File: src/rtl/mu0_pkg.sv
// Shared types and constants for the MU0 control unit.
// State encoding, opcodes, ALU function selects and the control vector.
package mu0_pkg;

    localparam int unsigned OP_W    = 4;
    localparam int unsigned ALUFS_W = 2;

    typedef enum logic [1:0] {
        StFetch = 2'b00,
        StExec  = 2'b01,
        StHalt  = 2'b10
    } state_e;

    localparam logic [OP_W-1:0] OP_LDA = 4'd0;
    localparam logic [OP_W-1:0] OP_STO = 4'd1;
    localparam logic [OP_W-1:0] OP_ADD = 4'd2;
    localparam logic [OP_W-1:0] OP_SUB = 4'd3;
    localparam logic [OP_W-1:0] OP_JMP = 4'd4;
    localparam logic [OP_W-1:0] OP_JGE = 4'd5;
    localparam logic [OP_W-1:0] OP_JNE = 4'd6;
    localparam logic [OP_W-1:0] OP_STP = 4'd7;

    localparam logic [ALUFS_W-1:0] ALUFS_B   = 2'b00;
    localparam logic [ALUFS_W-1:0] ALUFS_INC = 2'b01;
    localparam logic [ALUFS_W-1:0] ALUFS_ADD = 2'b10;
    localparam logic [ALUFS_W-1:0] ALUFS_SUB = 2'b11;

    typedef struct packed {
        logic [ALUFS_W-1:0] alufs;
        logic               asel;
        logic               bsel;
        logic               pc_ce;
        logic               ir_ce;
        logic               acc_ce;
        logic               acc_oe;
        logic               mem_rq;
        logic               mem_rnw;
    } ctrl_t;

    // Safe quiescent vector: no enables, no memory request.
    localparam ctrl_t CTRL_IDLE = '{
        alufs:   ALUFS_B,
        asel:    1'b0,
        bsel:    1'b0,
        pc_ce:   1'b0,
        ir_ce:   1'b0,
        acc_ce:  1'b0,
        acc_oe:  1'b0,
        mem_rq:  1'b0,
        mem_rnw: 1'b1
    };

endpackage

File: src/rtl/mu0_control_if.sv
// Control/status bundle between the MU0 control unit and its datapath.
// Perf counter signals exist only when MU0_CTRL_PERF_EN is defined.
interface mu0_control_if;
    import mu0_pkg::*;

    logic [OP_W-1:0]    ir_op;
    logic               acc_zero;
    logic               acc_neg;
    logic               mem_ready;
    logic [ALUFS_W-1:0] alufs;
    logic               asel;
    logic               bsel;
    logic               pc_ce;
    logic               ir_ce;
    logic               acc_ce;
    logic               acc_oe;
    logic               mem_rq;
    logic               mem_rnw;
    logic               halted;
    logic               illegal;
`ifdef MU0_CTRL_PERF_EN
    logic [31:0]        instr_count;
    logic [31:0]        stall_count;
`endif

    modport master (
        input  ir_op, acc_zero, acc_neg, mem_ready,
        output alufs, asel, bsel, pc_ce, ir_ce, acc_ce, acc_oe, mem_rq, mem_rnw,
        output halted, illegal
`ifdef MU0_CTRL_PERF_EN
        , output instr_count, stall_count
`endif
    );

    modport slave (
        output ir_op, acc_zero, acc_neg, mem_ready,
        input  alufs, asel, bsel, pc_ce, ir_ce, acc_ce, acc_oe, mem_rq, mem_rnw,
        input  halted, illegal
`ifdef MU0_CTRL_PERF_EN
        , input instr_count, stall_count
`endif
    );

endinterface

File: src/rtl/mu0_decode.sv
// Combinational decode: state, opcode, flags and mem_ready to the control
// vector, next state and the illegal-opcode strobe.
module mu0_decode
    import mu0_pkg::*;
(
    input  state_e          state_i,
    input  logic [OP_W-1:0] ir_op_i,
    input  logic            acc_zero_i,
    input  logic            acc_neg_i,
    input  logic            mem_ready_i,
    output ctrl_t           ctrl_o,
    output state_e          state_o,
    output logic            illegal_o
);

    always_comb begin
        ctrl_o    = CTRL_IDLE;
        state_o   = state_i;
        illegal_o = 1'b0;
        case (state_i)
            StFetch: begin
                ctrl_o.asel    = 1'b0;
                ctrl_o.bsel    = 1'b1;
                ctrl_o.alufs   = ALUFS_INC;
                ctrl_o.mem_rq  = 1'b1;
                ctrl_o.mem_rnw = 1'b1;
                ctrl_o.ir_ce   = mem_ready_i;
                ctrl_o.pc_ce   = mem_ready_i;
                state_o        = mem_ready_i ? StExec : StFetch;
            end
            StExec: begin
                ctrl_o.asel = 1'b1;
                case (ir_op_i)
                    OP_LDA, OP_ADD, OP_SUB: begin
                        ctrl_o.bsel    = 1'b0;
                        ctrl_o.alufs   = (ir_op_i == OP_ADD) ? ALUFS_ADD :
                                         (ir_op_i == OP_SUB) ? ALUFS_SUB : ALUFS_B;
                        ctrl_o.mem_rq  = 1'b1;
                        ctrl_o.mem_rnw = 1'b1;
                        ctrl_o.acc_ce  = mem_ready_i;
                    end
                    OP_STO: begin
                        ctrl_o.mem_rq  = 1'b1;
                        ctrl_o.mem_rnw = 1'b0;
                        ctrl_o.acc_oe  = 1'b1;
                    end
                    OP_JMP, OP_JGE, OP_JNE: begin
                        ctrl_o.bsel  = 1'b1;
                        ctrl_o.alufs = ALUFS_B;
                        ctrl_o.pc_ce = (ir_op_i == OP_JGE) ? !acc_neg_i  :
                                       (ir_op_i == OP_JNE) ? !acc_zero_i : 1'b1;
                        state_o      = StFetch;
                    end
                    OP_STP: state_o = StHalt;
                    default: begin
                        illegal_o = 1'b1;
                        state_o   = StHalt;
                    end
                endcase
                // Memory ops retire only when the access completes.
                if (ctrl_o.mem_rq) begin
                    state_o = mem_ready_i ? StFetch : StExec;
                end
            end
            StHalt:  state_o = StHalt;
            default: state_o = StFetch;
        endcase
    end

endmodule

File: src/rtl/mu0_control.sv
// MU0 control unit top: state register, sticky illegal flag and, with
// MU0_CTRL_PERF_EN defined, saturating instruction/stall counters.
module mu0_control
    import mu0_pkg::*;
(
    input logic           clk,
    input logic           reset,
    mu0_control_if.master bus
);

    state_e state_q, state_d;
    logic   illegal_q, illegal_d;
    logic   set_illegal;
    ctrl_t  dec_ctrl, ctrl;

    mu0_decode u_decode (
        .state_i     (state_q),
        .ir_op_i     (bus.ir_op),
        .acc_zero_i  (bus.acc_zero),
        .acc_neg_i   (bus.acc_neg),
        .mem_ready_i (bus.mem_ready),
        .ctrl_o      (dec_ctrl),
        .state_o     (state_d),
        .illegal_o   (set_illegal)
    );

    // Outputs are combinational, so reset must mask them directly.
    always_comb begin
        ctrl      = reset ? dec_ctrl : CTRL_IDLE;
        illegal_d = illegal_q | set_illegal;
    end

    always_ff @(posedge clk or negedge reset) begin
        if (!reset) begin
            state_q   <= StFetch;
            illegal_q <= 1'b0;
        end else begin
            state_q   <= state_d;
            illegal_q <= illegal_d;
        end
    end

    assign bus.alufs   = ctrl.alufs;
    assign bus.asel    = ctrl.asel;
    assign bus.bsel    = ctrl.bsel;
    assign bus.pc_ce   = ctrl.pc_ce;
    assign bus.ir_ce   = ctrl.ir_ce;
    assign bus.acc_ce  = ctrl.acc_ce;
    assign bus.acc_oe  = ctrl.acc_oe;
    assign bus.mem_rq  = ctrl.mem_rq;
    assign bus.mem_rnw = ctrl.mem_rnw;
    assign bus.halted  = reset && (state_q == StHalt);
    assign bus.illegal = illegal_q;

`ifdef MU0_CTRL_PERF_EN
    logic [31:0] instr_count_q, instr_count_d;
    logic [31:0] stall_count_q, stall_count_d;

    always_comb begin
        instr_count_d = instr_count_q;
        stall_count_d = stall_count_q;
        if (state_q == StExec && state_d != StExec && instr_count_q != 32'hFFFF_FFFF) begin
            instr_count_d = instr_count_q + 32'd1;
        end
        if (ctrl.mem_rq && !bus.mem_ready && stall_count_q != 32'hFFFF_FFFF) begin
            stall_count_d = stall_count_q + 32'd1;
        end
    end

    always_ff @(posedge clk or negedge reset) begin
        if (!reset) begin
            instr_count_q <= '0;
            stall_count_q <= '0;
        end else begin
            instr_count_q <= instr_count_d;
            stall_count_q <= stall_count_d;
        end
    end

    assign bus.instr_count = instr_count_q;
    assign bus.stall_count = stall_count_q;
`endif

endmodule
File: src/flat_wrapper.sv
// flat-port wrapper written by rule: the top's interface ports become plain ports
module mu0_control_flat import mu0_pkg::*;
  (clk, reset, bus_ir_op, bus_acc_zero, bus_acc_neg, bus_mem_ready, bus_alufs, bus_asel, bus_bsel, bus_pc_ce, bus_ir_ce, bus_acc_ce, bus_acc_oe, bus_mem_rq, bus_mem_rnw, bus_halted, bus_illegal);
  mu0_control_if bus_i ();
  input logic clk;
  input logic reset;
  input wire logic [$bits(bus_i.ir_op)-1:0] bus_ir_op;
  input wire logic [$bits(bus_i.acc_zero)-1:0] bus_acc_zero;
  input wire logic [$bits(bus_i.acc_neg)-1:0] bus_acc_neg;
  input wire logic [$bits(bus_i.mem_ready)-1:0] bus_mem_ready;
  output wire logic [$bits(bus_i.alufs)-1:0] bus_alufs;
  output wire logic [$bits(bus_i.asel)-1:0] bus_asel;
  output wire logic [$bits(bus_i.bsel)-1:0] bus_bsel;
  output wire logic [$bits(bus_i.pc_ce)-1:0] bus_pc_ce;
  output wire logic [$bits(bus_i.ir_ce)-1:0] bus_ir_ce;
  output wire logic [$bits(bus_i.acc_ce)-1:0] bus_acc_ce;
  output wire logic [$bits(bus_i.acc_oe)-1:0] bus_acc_oe;
  output wire logic [$bits(bus_i.mem_rq)-1:0] bus_mem_rq;
  output wire logic [$bits(bus_i.mem_rnw)-1:0] bus_mem_rnw;
  output wire logic [$bits(bus_i.halted)-1:0] bus_halted;
  output wire logic [$bits(bus_i.illegal)-1:0] bus_illegal;
  assign bus_i.ir_op = bus_ir_op;
  assign bus_i.acc_zero = bus_acc_zero;
  assign bus_i.acc_neg = bus_acc_neg;
  assign bus_i.mem_ready = bus_mem_ready;
  assign bus_alufs = bus_i.alufs;
  assign bus_asel = bus_i.asel;
  assign bus_bsel = bus_i.bsel;
  assign bus_pc_ce = bus_i.pc_ce;
  assign bus_ir_ce = bus_i.ir_ce;
  assign bus_acc_ce = bus_i.acc_ce;
  assign bus_acc_oe = bus_i.acc_oe;
  assign bus_mem_rq = bus_i.mem_rq;
  assign bus_mem_rnw = bus_i.mem_rnw;
  assign bus_halted = bus_i.halted;
  assign bus_illegal = bus_i.illegal;
  mu0_control u_core (.clk(clk), .reset(reset), .bus(bus_i));
endmodule
File: config.mk
export PLATFORM = asap7
export DESIGN_NAME = mu0_control_flat
export DESIGN_NICKNAME = d
export VERILOG_FILES = /design/src/rtl/mu0_pkg.sv /design/src/rtl/mu0_control_if.sv /design/src/rtl/mu0_decode.sv /design/src/rtl/mu0_control.sv /design/src/flat_wrapper.sv
export SDC_FILE = /design/constraint.sdc
export NUM_CORES = 1
export LEC_CHECK = 0
export ABC_AREA = 1
export BUFFER_PORTS_ARGS = -buffer_cell BUFx2_ASAP7_75t_R
export CAP_MARGIN = 20
export CORE_AREA = 1 1 5.1 5.3
export CORNER = BC
export DETAILED_ROUTE_END_ITERATION = 10
export DIE_AREA = 0 0 6.1 6.3
export PLACE_DENSITY_LB_ADDON = 0.25
export SETUP_SLACK_MARGIN = 20.0
export SYNTH_ARGS = -nofsm -noshare
export SYNTH_HDL_FRONTEND = slang
export SYNTH_SLANG_ARGS = --single-unit
File: constraint.sdc
# times in ps, capacitances in fF
create_clock -name clk -period 130 [get_ports clk]
set_input_delay 39 -clock clk [delete_from_list [all_inputs] [get_ports clk]]
set_output_delay 39 -clock clk [all_outputs]
set_load 1 [all_outputs]
File: asap7_excerpts/config.mk
# From asap7/config.mk (excerpt)
# A value set with ?= is a default, which the design's own settings replace.
export DONT_USE_CELLS          = *x1p*_ASAP7* *xp*_ASAP7*
export DONT_USE_CELLS          += SDF* ICG*
export MIN_ROUTING_LAYER       ?= M2
export MIN_CLK_ROUTING_LAYER   ?= M4
export MAX_ROUTING_LAYER       ?= M7
File: asap7_excerpts/tech.lef
# From asap7/lef/asap7_tech_1x_201209.lef (excerpt)
LAYER M1
  TYPE ROUTING ;
  DIRECTION VERTICAL ;
  PITCH 0.036 ;
  WIDTH 0.018 ;
END M1
LAYER M2
  TYPE ROUTING ;
  DIRECTION HORIZONTAL ;
  WIDTH 0.018 ;
  PITCH 0.045 0.036 ;
END M2
LAYER M3
  TYPE ROUTING ;
  DIRECTION VERTICAL ;
  PITCH 0.036 ;
  WIDTH 0.018 ;
END M3
LAYER M4
  TYPE ROUTING ;
  DIRECTION HORIZONTAL ;
  PITCH 0.048 ;
  WIDTH 0.024 ;
END M4
LAYER M5
  TYPE ROUTING ;
  DIRECTION VERTICAL ;
  PITCH 0.048 ;
  WIDTH 0.024 ;
END M5
LAYER M6
  TYPE ROUTING ;
  DIRECTION HORIZONTAL ;
  PITCH 0.064 ;
  WIDTH 0.032 ;
END M6
LAYER M7
  TYPE ROUTING ;
  DIRECTION VERTICAL ;
  PITCH 0.064 ;
  WIDTH 0.032 ;
  TYPE ROUTING ;
  DIRECTION VERTICAL ;
END M7
# From asap7/lef/asap7sc7p5t_28_R_1x_220121a.lef (excerpt)
SITE asap7sc7p5t
  CLASS CORE ;
  SIZE 0.054 BY 0.270 ;
END asap7sc7p5t
File: asap7_excerpts/setRC.tcl
# From asap7/setRC.tcl (excerpt)
# Resistance in kohm and capacitance in fF, per um of wire. Final timing uses extracted values instead.
set_layer_rc -layer M2 -resistance 4.62311E-02 -capacitance 1.84542E-01
set_layer_rc -layer M3 -resistance 3.63251E-02 -capacitance 1.53955E-01
set_layer_rc -layer M4 -resistance 2.03083E-02 -capacitance 1.89434E-01
set_layer_rc -layer M5 -resistance 1.93005E-02 -capacitance 1.71593E-01
set_layer_rc -layer M6 -resistance 1.18619E-02 -capacitance 1.76146E-01
set_layer_rc -layer M7 -resistance 1.25311E-02 -capacitance 1.47030E-01
set_wire_rc -signal -resistance 3.23151E-02 -capacitance 1.73323E-01
set_wire_rc -clock -resistance 5.13971E-02 -capacitance 1.44549E-01
File: asap7_excerpts/cells.lib
/* An excerpt, not the whole library; the values are those that the flow read. It holds, for a
   selection of cell families, the type with the most total area after synthesis of run 1. It also
   covers part of the worst setup path after layout of run 1. Some of that path's arcs have their
   delay table, with only the index points near the path's slews and loads. Further tables are
   examples, with their first few index points only. Units and nominal conditions, the same in each
   file, are given once. Everything else is left out. */
/* asap7/lib/NLDM/asap7sc7p5t_INVBUF_RVT_FF_nldm_220122.lib.gz */
library (asap7sc7p5t_INVBUF_RVT_FF_nldm_211120) {
  delay_model : table_lookup;
  capacitive_load_unit (1,ff);
  leakage_power_unit : "1pW";
  time_unit : "1ps";
  voltage_unit : "1V";
  input_threshold_pct_fall : 50;
  input_threshold_pct_rise : 50;
  nom_temperature : 0;
  nom_voltage : 0.77;
  output_threshold_pct_fall : 50;
  output_threshold_pct_rise : 50;
  slew_lower_threshold_pct_fall : 10;
  slew_lower_threshold_pct_rise : 10;
  slew_upper_threshold_pct_fall : 90;
  slew_upper_threshold_pct_rise : 90;
  operating_conditions (PVT_0P77V_0C) {
    process : 1;
    temperature : 0;
    voltage : 0.77;
  }
  lu_table_template (delay_template_7x7_x1) {
    variable_1 : input_net_transition;
    variable_2 : total_output_net_capacitance;
  }
  cell (BUFx3_ASAP7_75t_R) {
    area : 0.08748;
    pin (Y) {
      direction : output;
      function : "A";
      timing () {
        related_pin : "A";
        timing_sense : positive_unate;
        timing_type : combinational;
        cell_fall (delay_template_7x7_x1) {
          index_1 ("10, 20");
          index_2 ("1.44, 2.88");
          values ( \
            "13.7892, 15.4008", \
            "16.8735, 18.4813" \
          );
        }
      }
    }
    pin (A) {
      direction : input;
      capacitance : 0.693513;
    }
  }
}
/* asap7/lib/NLDM/asap7sc7p5t_OA_RVT_FF_nldm_211120.lib.gz */
library (asap7sc7p5t_OA_RVT_FF_nldm_211120) {
  lu_table_template (delay_template_7x7_x1) {
    variable_1 : input_net_transition;
    variable_2 : total_output_net_capacitance;
  }
  cell (OAI21x1_ASAP7_75t_R) {
    area : 0.11664;
    leakage_power () {
      value : 91.5746;
    }
    pin (Y) {
      direction : output;
      function : "(!A1 * !A2) + (!B)";
      timing () {
        related_pin : "A1";
        timing_sense : negative_unate;
        timing_type : combinational;
        cell_fall (delay_template_7x7_x1) {
          index_1 ("5, 10, 20, 40");
          index_2 ("0.72, 1.44, 2.88");
          values ( \
            "5.76011, 7.29546, 10.2493", \
            "6.50992, 8.20331, 11.2231", \
            "7.56468, 9.48916, 12.9308", \
            "8.97011, 11.4134, 15.4485" \
          );
        }
      }
    }
    pin (A1) {
      direction : input;
      capacitance : 1.23921;
    }
    pin (A2) {
      direction : input;
      capacitance : 1.07892;
    }
    pin (B) {
      direction : input;
      capacitance : 1.37889;
    }
  }
}
/* asap7/lib/NLDM/asap7sc7p5t_SIMPLE_RVT_FF_nldm_211120.lib.gz */
library (asap7sc7p5t_SIMPLE_RVT_FF_nldm_250407) {
  lu_table_template (delay_template_7x7) {
    variable_1 : input_net_transition;
    variable_2 : total_output_net_capacitance;
  }
  power_lut_template (power_template_7x7) {
    variable_1 : input_transition_time;
    variable_2 : total_output_net_capacitance;
  }
  cell (NAND2x1_ASAP7_75t_R) {
    area : 0.08748;
    cell_leakage_power : 73.0228;
    leakage_power () {
      value : 73.0228;
    }
    pin (Y) {
      direction : output;
      function : "(!A) + (!B)";
      timing () {
        related_pin : "B";
        timing_sense : negative_unate;
        timing_type : combinational;
        cell_rise (delay_template_7x7) {
          index_1 ("20, 40");
          index_2 ("0.72, 1.44, 2.88");
          values ( \
            "10.0462, 12.84, 17.2648", \
            "13.3297, 16.99, 22.7989" \
          );
        }
      }
      internal_power () {
        related_pin : "B";
        rise_power (power_template_7x7) {
          index_1 ("5, 10");
          index_2 ("0.72, 1.44, 2.88");
          values ( \
            "0.258992, 0.283162, 0.305277", \
            "0.236216, 0.257186, 0.281577" \
          );
        }
      }
    }
    pin (A) {
      direction : input;
      capacitance : 1.07898;
    }
    pin (B) {
      direction : input;
      capacitance : 1.08055;
    }
  }
  cell (NAND2x2_ASAP7_75t_R) {
    area : 0.1458;
    pin (Y) {
      direction : output;
      function : "(!A) + (!B)";
      timing () {
        related_pin : "B";
        timing_sense : negative_unate;
        timing_type : combinational;
        cell_rise (delay_template_7x7) {
          index_1 ("20, 40");
          index_2 ("2.88, 5.76, 11.52");
          values ( \
            "12.9648, 17.418, 25.23", \
            "17.103, 22.9483, 32.1045" \
          );
        }
      }
    }
    pin (A) {
      direction : input;
      capacitance : 2.09909;
    }
    pin (B) {
      direction : input;
      capacitance : 2.22176;
    }
  }
  cell (NOR2x1_ASAP7_75t_R) {
    area : 0.08748;
    cell_leakage_power : 45.8729;
    leakage_power () {
      value : 45.8729;
    }
    pin (Y) {
      direction : output;
      function : "(!A * !B)";
    }
    pin (A) {
      direction : input;
      capacitance : 1.08944;
    }
    pin (B) {
      direction : input;
      capacitance : 1.10419;
    }
  }
  cell (NOR2x2_ASAP7_75t_R) {
    area : 0.1458;
    pin (Y) {
      direction : output;
      function : "(!A * !B)";
      timing () {
        related_pin : "B";
        timing_sense : negative_unate;
        timing_type : combinational;
        cell_fall (delay_template_7x7) {
          index_1 ("5, 10, 20");
          index_2 ("5.76, 11.52");
          values ( \
            "11.1926, 17.9782", \
            "12.7118, 19.545", \
            "15.7468, 22.679" \
          );
        }
      }
    }
    pin (A) {
      direction : input;
      capacitance : 2.10831;
    }
    pin (B) {
      direction : input;
      capacitance : 2.22658;
    }
  }
}
/* asap7/lib/NLDM/asap7sc7p5t_SEQ_RVT_FF_nldm_220123.lib */
library (asap7sc7p5t_SEQ_RVT_FF_nldm_220123) {
  lu_table_template (delay_template_7x7) {
    variable_1 : input_net_transition;
    variable_2 : total_output_net_capacitance;
  }
  power_lut_template (passive_power_template_7x1) {
    variable_1 : input_transition_time;
  }
  cell (DFFASRHQNx1_ASAP7_75t_R) {
    area : 0.37908;
    leakage_power () {
      value : 190.671;
    }
    pin (QN) {
      direction : output;
      function : "IQN";
      timing () {
        related_pin : "CLK";
        timing_sense : non_unate;
        timing_type : rising_edge;
        cell_fall (delay_template_7x7) {
          index_1 ("5, 10, 20");
          index_2 ("2.88, 5.76");
          values ( \
            "46.7566, 56.3899", \
            "48.2945, 57.9249", \
            "51.0991, 60.73" \
          );
        }
      }
    }
    pin (CLK) {
      direction : input;
      capacitance : 0.503152;
      internal_power () {
        when : "(!D * !RESETN * !SETN * !QN)";
        rise_power (passive_power_template_7x1) {
          index_1 ("5, 10, 20");
          values ( \
            "0.3345, 0.32966, 0.324972" \
          );
        }
      }
    }
    pin (D) {
      direction : input;
      capacitance : 0.623429;
    }
    pin (RESETN) {
      direction : input;
      capacitance : 0.802909;
    }
    pin (SETN) {
      direction : input;
      capacitance : 1.16446;
    }
    ff (IQN,IQNN) {
      clear : "!SETN";
      clocked_on : "CLK";
      next_state : "!D";
      preset : "!RESETN";
    }
  }
}
# Word level (Yosys, flattened, before mapping)
# Index checks and enable logic that the tools add are counted.
# Widths: inputs -> output; s select.
[classes]
add_sub_neg = 0
n_lt_le_gt_ge = 0
div = 0
n_mux = 23
shift = 0
reduce_logical = 9
bitwise_logic = 1
eq_ne = 10
n_mul = 0
[ops]
columns = ["operator", "count"]
rows = [
  ["$eq 4x3->1 const B", 4],
  ["$mux 2", 6],
  ["$pmux 2 s2", 3],
  ["$mux 1", 11],
  ["$mux 10", 1],
  ["$pmux 5 s2", 1],
  ["$eq 4x2->1 const B", 2],
  ["$reduce_or 8->1", 1],
  ["$pmux 2 s3", 1],
  ["$reduce_or 3->1", 2],
  ["$eq 4x1->1 const B", 1],
  ["$logic_not 4->1", 1],
  ["$reduce_or 4->1", 1],
  ["$ne 3x3->1 const B", 1],
  ["$eq 2x1->1 const B", 1],
  ["$eq 2x2->1 const B", 1],
  ["$logic_not 1->1", 2],
  ["$logic_not 2->1", 1],
  ["$logic_and 1x1->1", 1],
  ["$or 1x1->1", 1],
]
[totals]
mem_bits_ro = 0
regBits = 3
n_memories = 0
ramBits = 0
latch_bits = 0
output_inout_bits = 12
in_bits = 9
wordCells = 45

# Logic depth before layout (Yosys ltp)
# Gate-level depths: netlist of run 1.
[depth]
ltp_word = 6
depth_mapped = 5
ltp_nobuf = 5

# Cells and area by module
# A second synthesis of run 1 with hierarchy kept.
[unflattened]
hier_cells = 54
hier_area_um2 = 5.934
[modules_own_cells]
columns = ["module", "instances", "seq_area_each_um2", "cells_each", "area_per_inst_um2"]
rows = [
  ["mu0_decode", 1, 0.000, 32, 3.280],
  ["mu0_control", 1, 1.137, 22, 2.654],
]

# Worst setup path after synthesis of run 1
# OpenSTA, ideal clock, no wires.
[synth_timing]
path_type = "register -> output"
from = "register u_core.state_q[1]"
to = "output port bus_acc_oe"
n_path_buf = 0
t_required_ps = 91.0
setup_slack_ps = -14.5
stages_incl_launch_ff = 5
t_arrival_ps = 105.5
path_cell_list = "DFFASRHQNx1 NAND2x2 NOR2x2 NAND3x2 INVx4"
[synth_between]
elab_chain_len = 3
[synth_lines]
columns = ["element", "line_no", "rtl"]
rows = [
  ["from (decl)", "mu0_control.sv:11", "state_e state_q, state_d;"],
  ["from (signal assigned)", "mu0_control.sv:35", "state_q <= StFetch;"],
  ["from (signal assigned)", "mu0_control.sv:38", "state_q <= state_d;"],
  ["$eq 2x1->1", "mu0_decode.sv:20", "case (state_i)"],
  ["$mux 2", "mu0_decode.sv:20", ""],
  ["$mux 10", "mu0_control.sv:29", "ctrl = reset ? dec_ctrl : CTRL_IDLE;"],
  ["to (decl)", "flat_wrapper.sv:17", "output wire logic [$bits(bus_i.acc_oe)-1:0] bus_acc_oe;"],
]
# Every way passes these cells.

# Worst setup path in the final report of run 1
[layout_timing]
from = "register u_core.state_q[1]"
to = "output port bus_pc_ce"
[layout_between]
elab_chain_len = 3
word_cells_on_any_way = 4
classes_between = "1 x eq/ne; 2 x mux; 1 x reduce/logical"
[layout_lines]
columns = ["element", "line_no", "rtl"]
rows = [
  ["$eq 2x1->1 or $logic_not 2->1 (tied branches)", "mu0_decode.sv:20", ""],
  ["$pmux 5 s2 (*)", "mu0_decode.sv:20", ""],
  ["$mux 10 (*)", "mu0_control.sv:29", ""],
  ["to (decl)", "flat_wrapper.sv:14", "output wire logic [$bits(bus_i.pc_ce)-1:0] bus_pc_ce;"],
]
# Every way passes the cells marked *; elsewhere a longest branch is shown, timed or not.

# Use of the excerpt's cells after synthesis of run 1
[synth_cell_usage]
columns = ["lib_cell", "count", "total_area_um2"]
rows = [
  ["DFFASRHQNx1", 3, 1.137],
  ["NAND2x1", 6, 0.525],
  ["NOR2x1", 6, 0.525],
  ["OAI21x1", 4, 0.467],
  ["NOR2x2", 2, 0.292],
  ["NAND2x2", 1, 0.146],
  ["types not in the excerpt (11)", 22, 1.983],
  ["all cells", 44, 5.074],
]

# Cell delays on the worst setup path of the routed design of run 1
# Loads are pin plus wire capacitance. Wire resistance can move a delay away from a plain table lookup.
[layout_path_start]
path_type = "register -> output"
launch_clk_at_ps = 24.9
[layout_path_arcs]
columns = ["lib_cell", "arc", "edge_in_out", "wire_delay_in_ps", "input_slew_ps", "load_fF", "arc_delay_ps"]
rows = [
  ["DFFASRHQNx1", "CLK to QN", "rise to fall", 0.0, 7.0, 3.86, 50.5],
  ["NAND2x2", "B to Y", "fall to rise", 0.3, 32.8, 3.16, 16.0],
  ["NOR2x2", "B to Y", "rise to fall", 0.3, 18.6, 6.12, 15.5],
  ["NAND2x1", "B to Y", "fall to rise", 0.5, 20.7, 1.33, 12.5],
  ["OAI21x1", "A1 to Y", "rise to fall", 0.1, 14.0, 0.73, 6.9],
  ["BUFx3", "A to Y", "fall to fall", 0.1, 11.3, 1.13, 13.8],
]
[layout_capture]
t_arrival_ps = 141.7
t_required_ps = 91.0
setup_slack_ps = -50.7

==> impl_metrics.csv, run 1 <==
group,metric,value,unit
status,status,"finished, violations left",
status,violations,"negative setup slack",
floorplan,pin_count,21,
detailed_routing,wl,98,um
clocking,clock_latency,25,ps
timing,finalWorstSetupSlack,-50.7,ps
worst_hold_path,hp-class,"input pin to asynchronous set/reset pin",
clocking,clkTransAtPathRegs,7,ps
clocking,hold_buffers,0,
power,p_per_area,12400,nW/um^2
worst_setup_path,startpoint_type,"register",
floorplan,die_w,6.10,um
yosys,ys_ff_latch,3,
yosys,ys_seq_area_share,22.4,%
place,hpwl,93.4,um
floorplan,die_h,6.30,um
power,peakVddDrop,0.00498,V
layout,drive_gt1_share,53.2,%
worst_setup_path,path_max_fanout,5,
timing,holdWs,21.8,ps
detailed_routing,dr_total_vias,447,
layout,seqCellArea,1.14,sq um
yosys,post_synth_num_cell_types,17,
timing,slew-limit-headroom,89.4,%
clocking,cts_post_setup_buffers_inserted,0,
yosys,synth_comb_area_leader,"simple AND/OR/NAND/NOR gates",
layout,antennaDiodeCount,0,
yosys,synth_largest_area_cell,"DFFASRHQNx1",
detailed_routing,drtAntennaViolNets,0,
global_routing,grt_max_degree,7,
layout,nFillCells,118,
yosys,syn-cell-area,5.07,sq um
global_routing,gr-total-overflow,0,
global_routing,grt_pass1_vias,481,
floorplan,die_area,38.4,sq um
detailed_routing,avgViaCountPerCell,4.18,
clocking,root_buffer,"BUFx2",
timing,hold_viol,0,
timing,maxSlewViolCount,0,
worst_setup_path,critPathRequiredTime,91,ps
clocking,cts_tree,"built",
floorplan,start_util,30.9,%
power,p_total,0.000108,W
place,place_congestion,0.458,
floorplan,core-area,16.4,sq um
yosys,postSynthAreaPerCell,0.115,sq um
yosys,syn_inst,44,
global_routing,grt_pass1_wl,173,um
layout,multi_input_area,3.43,sq um
worst_setup_path,cp.arrival,142,ps
power,p_leak,5.64,nW
detailed_routing,routedWlPerCell,0.916,um
global_routing,grt.total_usage,3.62,%
floorplan,rows,15,
timing,fmax,5530,MHz
detailed_routing,drc,0,
worst_setup_path,r2r_cells,5,
timing,grt_setup_unrepaired,"yes",
power,clock_power_share,53.8,%
yosys,synth.top_cell.area_share,22.4,%
yosys,synth_compound_area_share,18.4,%
detailed_routing,drtPass1Iterations,2,
power,seqPwrFrac,21.0,%
place,port_buffers,20,
clocking,cts_made_buffers,3,
power,switching_share,31.0,%
power,p_comb_share,25.1,%
timing,clock_skew,0.823,ps
yosys,synth_xor_area_share,0,%
power,p_int,0.0000742,W
timing,worst_pin_slew,34.0,ps
yosys,synthTopCellsByArea,"DFFASRHQNx1, NAND2x1, NOR2x1, OAI21x1, AND3x1",
worst_setup_path,path_class,"register to primary output",
layout,layout.nets,87,
detailed_routing,drt_iter0_drc,8,
clocking,clockBufferDepth,2,
place,dp_slack,-26.3,ps
yosys,ys_warn_count,1,
flow_run,maxCapViolCount,0,
worst_setup_path,reg2reg_setup_slack,8,ps
worst_setup_path,crit_path_end_kind,"primary output",
power,switchingPower,0.0000334,W
yosys,synth_simple_gate_area_share,46.8,%
yosys,synth_fa_ha_area_share,0,%
timing,finalSetupViolations,11,
clocking,cts-htree-levels,1,
clocking,cts_sinks,3,
timing,period_needed,181,ps
layout,area_growth,71.5,%
timing,fin_crit_sh,139,%
per-stage QoR:
step,utilization (%),setup TNS (ps),cells,area [sq um]
4_1_cts,53.1,-490,107,8.70
5_1_grt,53.1,-538,107,8.70
6_report,53.1,-480,107,8.70
3_5_place_dp,50.0,-225,103,8.19
2_1_floorplan,-,-61.7,46,5.25
3_3_place_gp,50.0,-222,103,8.19
power by group through the flow:
| stage | sequential, W | combinational, W | clock [W] |
|---|---|---|---|
| finish | 0.0000226 | 0.0000270 | 0.0000579 |
| global route | 0.0000226 | 0.0000284 | 0.0000607 |
| CTS | 0.0000226 | 0.0000273 | 0.0000585 |
| detailed placement | 0.0000229 | 0.0000269 | 0 |
| global placement | 0.0000229 | 0.0000269 | 0 |
| floorplan | 0.0000229 | 0.0000113 | 0 |
critical path: stages (launching register included):
cell	delay, ps
DFFASRHQNx1	51
NAND2x2	16
NOR2x2	16
NAND2x1	13
OAI21x1	7
BUFx3	14
layer usage:
metal  GRT usage (%)  wire length [um]  share of wire, %
M7                 0                 0                 0
M6                 0                 0                 0
M5              2.29                 9               9.2
M4              2.64                10                10
M3              6.51                49                50
M2              6.57                29                30
repair_timing:
action                     4_1_cts  5_1_grt
gates resized for setup          9        0
setup endpoints to repair       15       15
pin swaps                        2        0
hold endpoints to repair         0        0
Yosys cell counts:
master and instances:
INVx1 8, NAND2x1 6, NOR2x1 6, AND3x1 4, OAI21x1 4, DFFASRHQNx1 3, AO21x1 2, NOR2x2 2
AND2x2 1, AOI211x1 1, AOI21x1 1, BUFx6f 1, INVx4 1, NAND2x2 1, NAND3x1 1, NAND3x2 1
TIEHIx1 1
area by class of cell:
cell class	count	area share, %
tie cells	3	1.51
inverters	9	5.36
flip-flops and latches	3	13.1
clock buffers	4	3.35
repair buffers	28	27.3
multi-input cells	30	39.4
well taps	30	10.1
flip-flops by register name, indices dropped and copies added (netlist names):
register,flops
u_core.bus.illegal,1
u_core.state_q,2
logic make-up (layout without fill, tap and decap cells):
group | count (synthesis) | in the layout
buffers and inverters | 10 | 41
AO/OA/AOI/OAI | 8 | 8
AND/OR/NAND/NOR | 22 | 22
other | 1 | 3
flip-flops | 3 | 3
layout by cell type (no fill, tap or decap):
cell type and n:
NOR2x1 4, NAND3x2 1, NAND2x1 6, AOI211x1 1, NAND3x1 1, OAI21x1 4, TIEHIx1 3, DFFASRHQNx1 3
AO21x1 2, INVx1 7, BUFx3 13, NAND2x2 1, INVx3 1, AOI21x1 1, BUFx6f 2, AND3x1 4
AND2x2 1, INVx4 1, BUFx2 17, NOR2x2 4
worst paths after layout:
| check | startpoint | end |
|---|---|---|
| worst max-delay path | u_core.state_q[1] | bus_pc_ce |
| worst min-delay path | reset | u_core.bus.illegal |
| worst max register to register | u_core.state_q[1] | u_core.state_q[1] |
| worst min register to register | u_core.bus.illegal | u_core.bus.illegal |
| max in group asynchronous | reset | u_core.state_q[0] |
| min in group clk | bus_ir_op[3] | u_core.bus.illegal |
(Power assumes the default switching activity.)
==> run 2: changes to the inputs <==
--- a/config.mk
+++ b/config.mk
@@ -14,6 +14,7 @@
 export DIE_AREA = 0 0 6.1 6.3
 export PLACE_DENSITY_LB_ADDON = 0.25
 export SETUP_SLACK_MARGIN = 20.0
+export SKIP_CTS_REPAIR_TIMING = 1
 export SYNTH_ARGS = -nofsm -noshare
 export SYNTH_HDL_FRONTEND = slang
 export SYNTH_SLANG_ARGS = --single-unit
==> impl_metrics.csv, run 2 (synthesis gave the netlist of run 1 again) <==
group,metric,value,unit
status,status,"finished, violations left",
status,violations,"negative setup slack",
worst_setup_path,reg2reg_setup_slack,8,ps
layout,fin_area,8.79,sq um
global_routing,gr-total-overflow,0,
place,hpwl,93.4,um
global_routing,grt_pass1_wl,173,um
worst_setup_path,path_cells,"NAND2x2 -> NOR2x2 -> NAND2x1 -> OAI21x1 -> BUFx3",
layout,top_register,"u_core.state_q",
floorplan,die_h,6.30,um
worst_setup_path,cp_slowest_cell,"DFFASRHQNx1",
timing,fmax,5540,MHz
floorplan,rows,15,
timing,fin_crit_sh,139,%
layout,antennaDiodeCount,0,
floorplan,core-area,16.4,sq um
clocking,cts_made_buffers,3,
worst_setup_path,critPathRequiredTime,91,ps
floorplan,start_util,30.9,%
floorplan,die_w,6.10,um
worst_setup_path,cp.arrival,142,ps
worst_setup_path,path_max_fanout,5,
worst_setup_path,startpoint,"u_core.state_q[1]",
global_routing,grt_pass1_vias,472,
clocking,clock_latency,25,ps
layout,final_cell_mix,"BUFx2, BUFx3, INVx1, NAND2x1",
layout,multi_input_area,3.43,sq um
layout,layout.nets,88,
worst_setup_path,critPathCapture,"bus_pc_ce",
layout,utilization,53.6,%
global_routing,grtUsagem3,6.35,%
timing,grt_setup_unrepaired,"yes",
global_routing,grt.total_usage,3.60,%
floorplan,die_area,38.4,sq um
worst_setup_path,r2r_end,"u_core.state_q[1]",
detailed_routing,drt_iter0_drc,5,
detailed_routing,dr_total_vias,447,
clocking,cts_sinks,3,
worst_setup_path,r2r_cells,5,
global_routing,grt_max_degree,7,
timing,finalWorstSetupSlack,-50.6,ps
place,place_congestion,0.458,
worst_setup_path,crit_path_end_kind,"primary output",
timing,holdWs,21.8,ps
floorplan,pin_count,21,
timing,clock_skew,0.834,ps
worst_setup_path,critPathBufInv,1,
clocking,clkTransAtPathRegs,7,ps
detailed_routing,drtPass1Iterations,2,
global_routing,grt_busiest_layer,"M2",
place,port_buffers,20,
layout,largest_reg_flops,2,
worst_setup_path,path_delay_family,"flip-flops",
timing,finalSetupViolations,11,
timing,hold_viol,0,
timing,worst_pin_slew,33.9,ps
power,peakVddDrop,0.00499,V
power,p_leak,5.74,nW
detailed_routing,drc,0,
place,dpl-instance-area,8.19,sq um
detailed_routing,wl,99,um
clocking,cts-htree-levels,1,
detailed_routing,avgViaCountPerCell,4.14,
clocking,root_buffer,"BUFx2",
detailed_routing,drtAntennaViolNets,0,
timing,period_needed,181,ps
power,p_total,0.000108,W
worst_setup_path,timing.rr.start,"u_core.state_q[1]",
layout,nFillCells,118,
detailed_routing,routedWlPerCell,0.917,um
layout,area_growth,73.3,%
global_routing,grt_util_m2,6.57,%
layout,drive_gt1_share,53.8,%
layout,seqCellArea,1.14,sq um
clocking,clockBufferDepth,2,
clocking,cts_tree,"built",
layout,layout_commonest_cell,"BUFx2",
worst_setup_path,critical_path_depth,5,
flow_run,maxCapViolCount,0,
worst_setup_path,startpoint_type,"register",
timing,maxSlewViolCount,0,
worst_setup_path,path_class,"register to primary output",
worst_setup_path,max_stage_delay,51,ps
worst_hold_path,hp-class,"input pin to asynchronous set/reset pin",
power,p_per_area,12200,nW/um^2
timing,slew-limit-headroom,89.4,%
global_routing,grtUsagem4,2.75,%
==> run 2: changes by cell type in the layout (fill, tap and decap cells not counted), sizes merged <==
cell,previous run,this run
BUF,32,33
==> run 2: worst register-to-register path: stages (launching register included) <==
cell and delay (ps):
DFFASRHQNx1 50, INVx1 12, BUFx3 17, NOR2x2 10, OAI21x1 10, OAI21x1 9
==> run 2: where the power goes <==
part	internal (W)	switching (W)	total, W
clock network	0.0000401	0.0000178	0.0000579
logic	0.0000115	0.0000156	0.0000270
registers	0.0000226	0	0.0000226
total	0.0000742	0.0000334	0.000108
==> run 2: final cells by class <==
cell class | count | share of cell area, %
multi-input cells | 30 | 39.0
repair buffers | 29 | 28.0
flip-flops and latches | 3 | 12.9
well taps | 30 | 9.95
inverters | 9 | 5.31
clock buffers | 4 | 3.32
tie cells | 3 | 1.49
==> run 2: per-stage QoR <==
stage               TNS (ps)  worst slack, ps  cells
floorplan              -61.7            -14.2     46
global placement        -222            -26.2    103
detailed placement      -225            -26.3    103
CTS                     -494            -52.3    107
global route            -539            -55.8    108
finish                  -479            -50.6    108
==> run 2: worst min-delay path by stage <==
stage | from | to | slack, ps
3_5_place_dp | u_core.bus.illegal | u_core.bus.illegal | 47
4_1_cts | reset | u_core.bus.illegal | 22
5_1_grt | reset | u_core.bus.illegal | 21
2_1_floorplan | reset | u_core.bus.illegal | 22
3_3_place_gp | u_core.bus.illegal | u_core.bus.illegal | 46
6_report | reset | u_core.bus.illegal | 22
==> run 2: routing by layer <==
metal	wire length (um)	vias up	share of wire, %
M7	0	-	0
M6	0	0	0
M5	9	0	9.1
M4	10	17	10
M3	49	26	49
M2	30	205	30
M1	-	199	-
==> run 3: changes to the inputs <==
--- a/config.mk
+++ b/config.mk
@@ -12,7 +12,8 @@
 export CORNER = BC
 export DETAILED_ROUTE_END_ITERATION = 10
 export DIE_AREA = 0 0 6.1 6.3
-export PLACE_DENSITY_LB_ADDON = 0.25
+export GPL_ROUTABILITY_DRIVEN = 0
+export PLACE_DENSITY_LB_ADDON = 0.12
 export SETUP_SLACK_MARGIN = 20.0
 export SKIP_CTS_REPAIR_TIMING = 1
 export SYNTH_ARGS = -nofsm -noshare
==> impl_metrics.csv, run 3 (synthesis gave the netlist of run 1 again) <==
group,metric,value,unit
status,status,"finished, violations left",
status,violations,"negative setup slack",
power,seqPwrFrac,20.1,%
detailed_routing,wl_m4,13,um
global_routing,grt_max_degree,6,
global_routing,gr-total-overflow,0,
worst_setup_path,r2r_end,"u_core.state_q[1]",
clocking,cts_sinks,3,
layout,drive_gt1_share,55.6,%
timing,slew-limit-headroom,86.8,%
clocking,cts_made_buffers,3,
timing,worst_pin_slew,42.2,ps
worst_setup_path,timing.rr.start,"u_core.state_q[1]",
worst_hold_path,hp-class,"input pin to asynchronous set/reset pin",
clocking,cts_tree,"built",
layout,largest_reg_flops,2,
power,p_int,0.0000764,W
detailed_routing,drc,0,
detailed_routing,drtPass1Iterations,2,
detailed_routing,dr_total_vias,498,
place,hpwl,101,um
power,switching_share,32.1,%
detailed_routing,routedWlPerCell,1.04,um
timing,fin_crit_sh,142,%
power,p_per_area,12400,nW/um^2
power,p_comb_share,26.6,%
timing,period_needed,184,ps
power,switchingPower,0.0000361,W
layout,antennaDiodeCount,0,
layout,final_cell_mix,"BUFx3, BUFx2, INVx1, NAND2x1",
place,dp_slack,-26.6,ps
floorplan,start_util,30.9,%
flow_run,maxCapViolCount,0,
power,clock_power_share,53.4,%
detailed_routing,drtAntennaViolNets,0,
timing,finalWorstSetupSlack,-54.4,ps
detailed_routing,wl_m2,40,um
worst_setup_path,cp.arrival,145,ps
detailed_routing,wl_m3,54,um
layout,layout_commonest_cell,"BUFx3",
detailed_routing,avgViaCountPerCell,4.49,
layout,layout.nets,91,
worst_setup_path,path_class,"register to primary output",
detailed_routing,wl,115,um
place,port_buffers,20,
timing,clock_skew,0.924,ps
floorplan,die_area,38.4,sq um
layout,finalNonFillerCells,111,
global_routing,grt.total_usage,4.14,%
layout,top_register,"u_core.state_q",
global_routing,grt_pass1_vias,485,
worst_setup_path,startpoint_type,"register",
timing,fmax,5420,MHz
global_routing,grt_pass1_wl,192,um
clocking,root_buffer,"BUFx2",
floorplan,rows,15,
clocking,clock_latency,26,ps
floorplan,die_w,6.10,um
timing,finalSetupViolations,11,
timing,hold_viol,0,
timing,grt_setup_unrepaired,"yes",
detailed_routing,drt_iter0_drc,1,
worst_setup_path,path_max_fanout,5,
layout,area_growth,78.4,%
clocking,clkTransAtPathRegs,8,ps
power,p_leak,5.98,nW
floorplan,pin_count,21,
clocking,clockBufferDepth,2,
power,peakVddDrop,0.00508,V
floorplan,core-area,16.4,sq um
worst_setup_path,critPathRequiredTime,91,ps
timing,maxSlewViolCount,0,
worst_setup_path,r2r_cells,5,
clocking,cts-htree-levels,1,
floorplan,die_h,6.30,um
worst_setup_path,reg2reg_setup_slack,6,ps
worst_setup_path,crit_path_end_kind,"primary output",
place,dp_cells,106,
run 3: layout make-up:
type	count	area, sq um
fill	104	7.35
multi-input combinational	30	3.43
timing repair buffer	32	2.73
sequential	3	1.14
tap	30	0.875
inverter	9	0.467
clock buffer	4	0.292
tie	3	0.131
run 3: power by group through the flow:
stage	clock [W]	combinational [W]	sequential [W]
floorplan	0	0.0000113	0.0000229
global placement	0	0.0000297	0.0000229
detailed placement	0	0.0000297	0.0000229
CTS	0.0000611	0.0000298	0.0000226
global route	0.0000636	0.0000313	0.0000225
finish	0.0000601	0.0000299	0.0000226
run 3: worst max path at each step:
stage	from	to	slack, ps	depth (start not counted)
after floorplan	u_core.state_q[1]	bus_acc_oe	-14	4
after global placement	u_core.state_q[1]	bus_pc_ce	-27	5
after detailed placement	reset	bus_pc_ce	-27	6
after CTS	u_core.state_q[1]	bus_pc_ce	-55	5
after global routing	u_core.state_q[1]	bus_pc_ce	-60	5
final	u_core.state_q[1]	bus_acc_oe	-54	5
run 3: layer usage:
layer / track usage (%) / part of all wire [%] / vias to the layer above
M6: 0 / 0 / 0
M3: 6.59 / 47 / 32
M1: - / - / 205
M4: 3.33 / 11 / 12
M5: 2.94 / 6.1 / 0
M7: 0 / 0 / -
M2: 8.02 / 35 / 249
run 3: critical path: stages, from the launching register on:
cell         delay [ps]
DFFASRHQNx1          51
NAND2x2              16
NOR2x2               16
NAND3x2              17
INVx4                 6
BUFx6f               11
run 3: stage by stage:
stage               hold slack (ps)  total power, W  cell area (sq um)  util, %  TNS [ps]
finish                         21.7        0.000113               9.05     55.2      -523
global route                   21.4        0.000117               9.05     55.2      -569
CTS                            21.1        0.000113               8.69     53.0      -536
detailed placement             46.7       0.0000526               8.40     51.2      -243
global placement               46.0       0.0000526               8.40     51.2      -244
floorplan                      22.1       0.0000342               5.25        -     -61.7
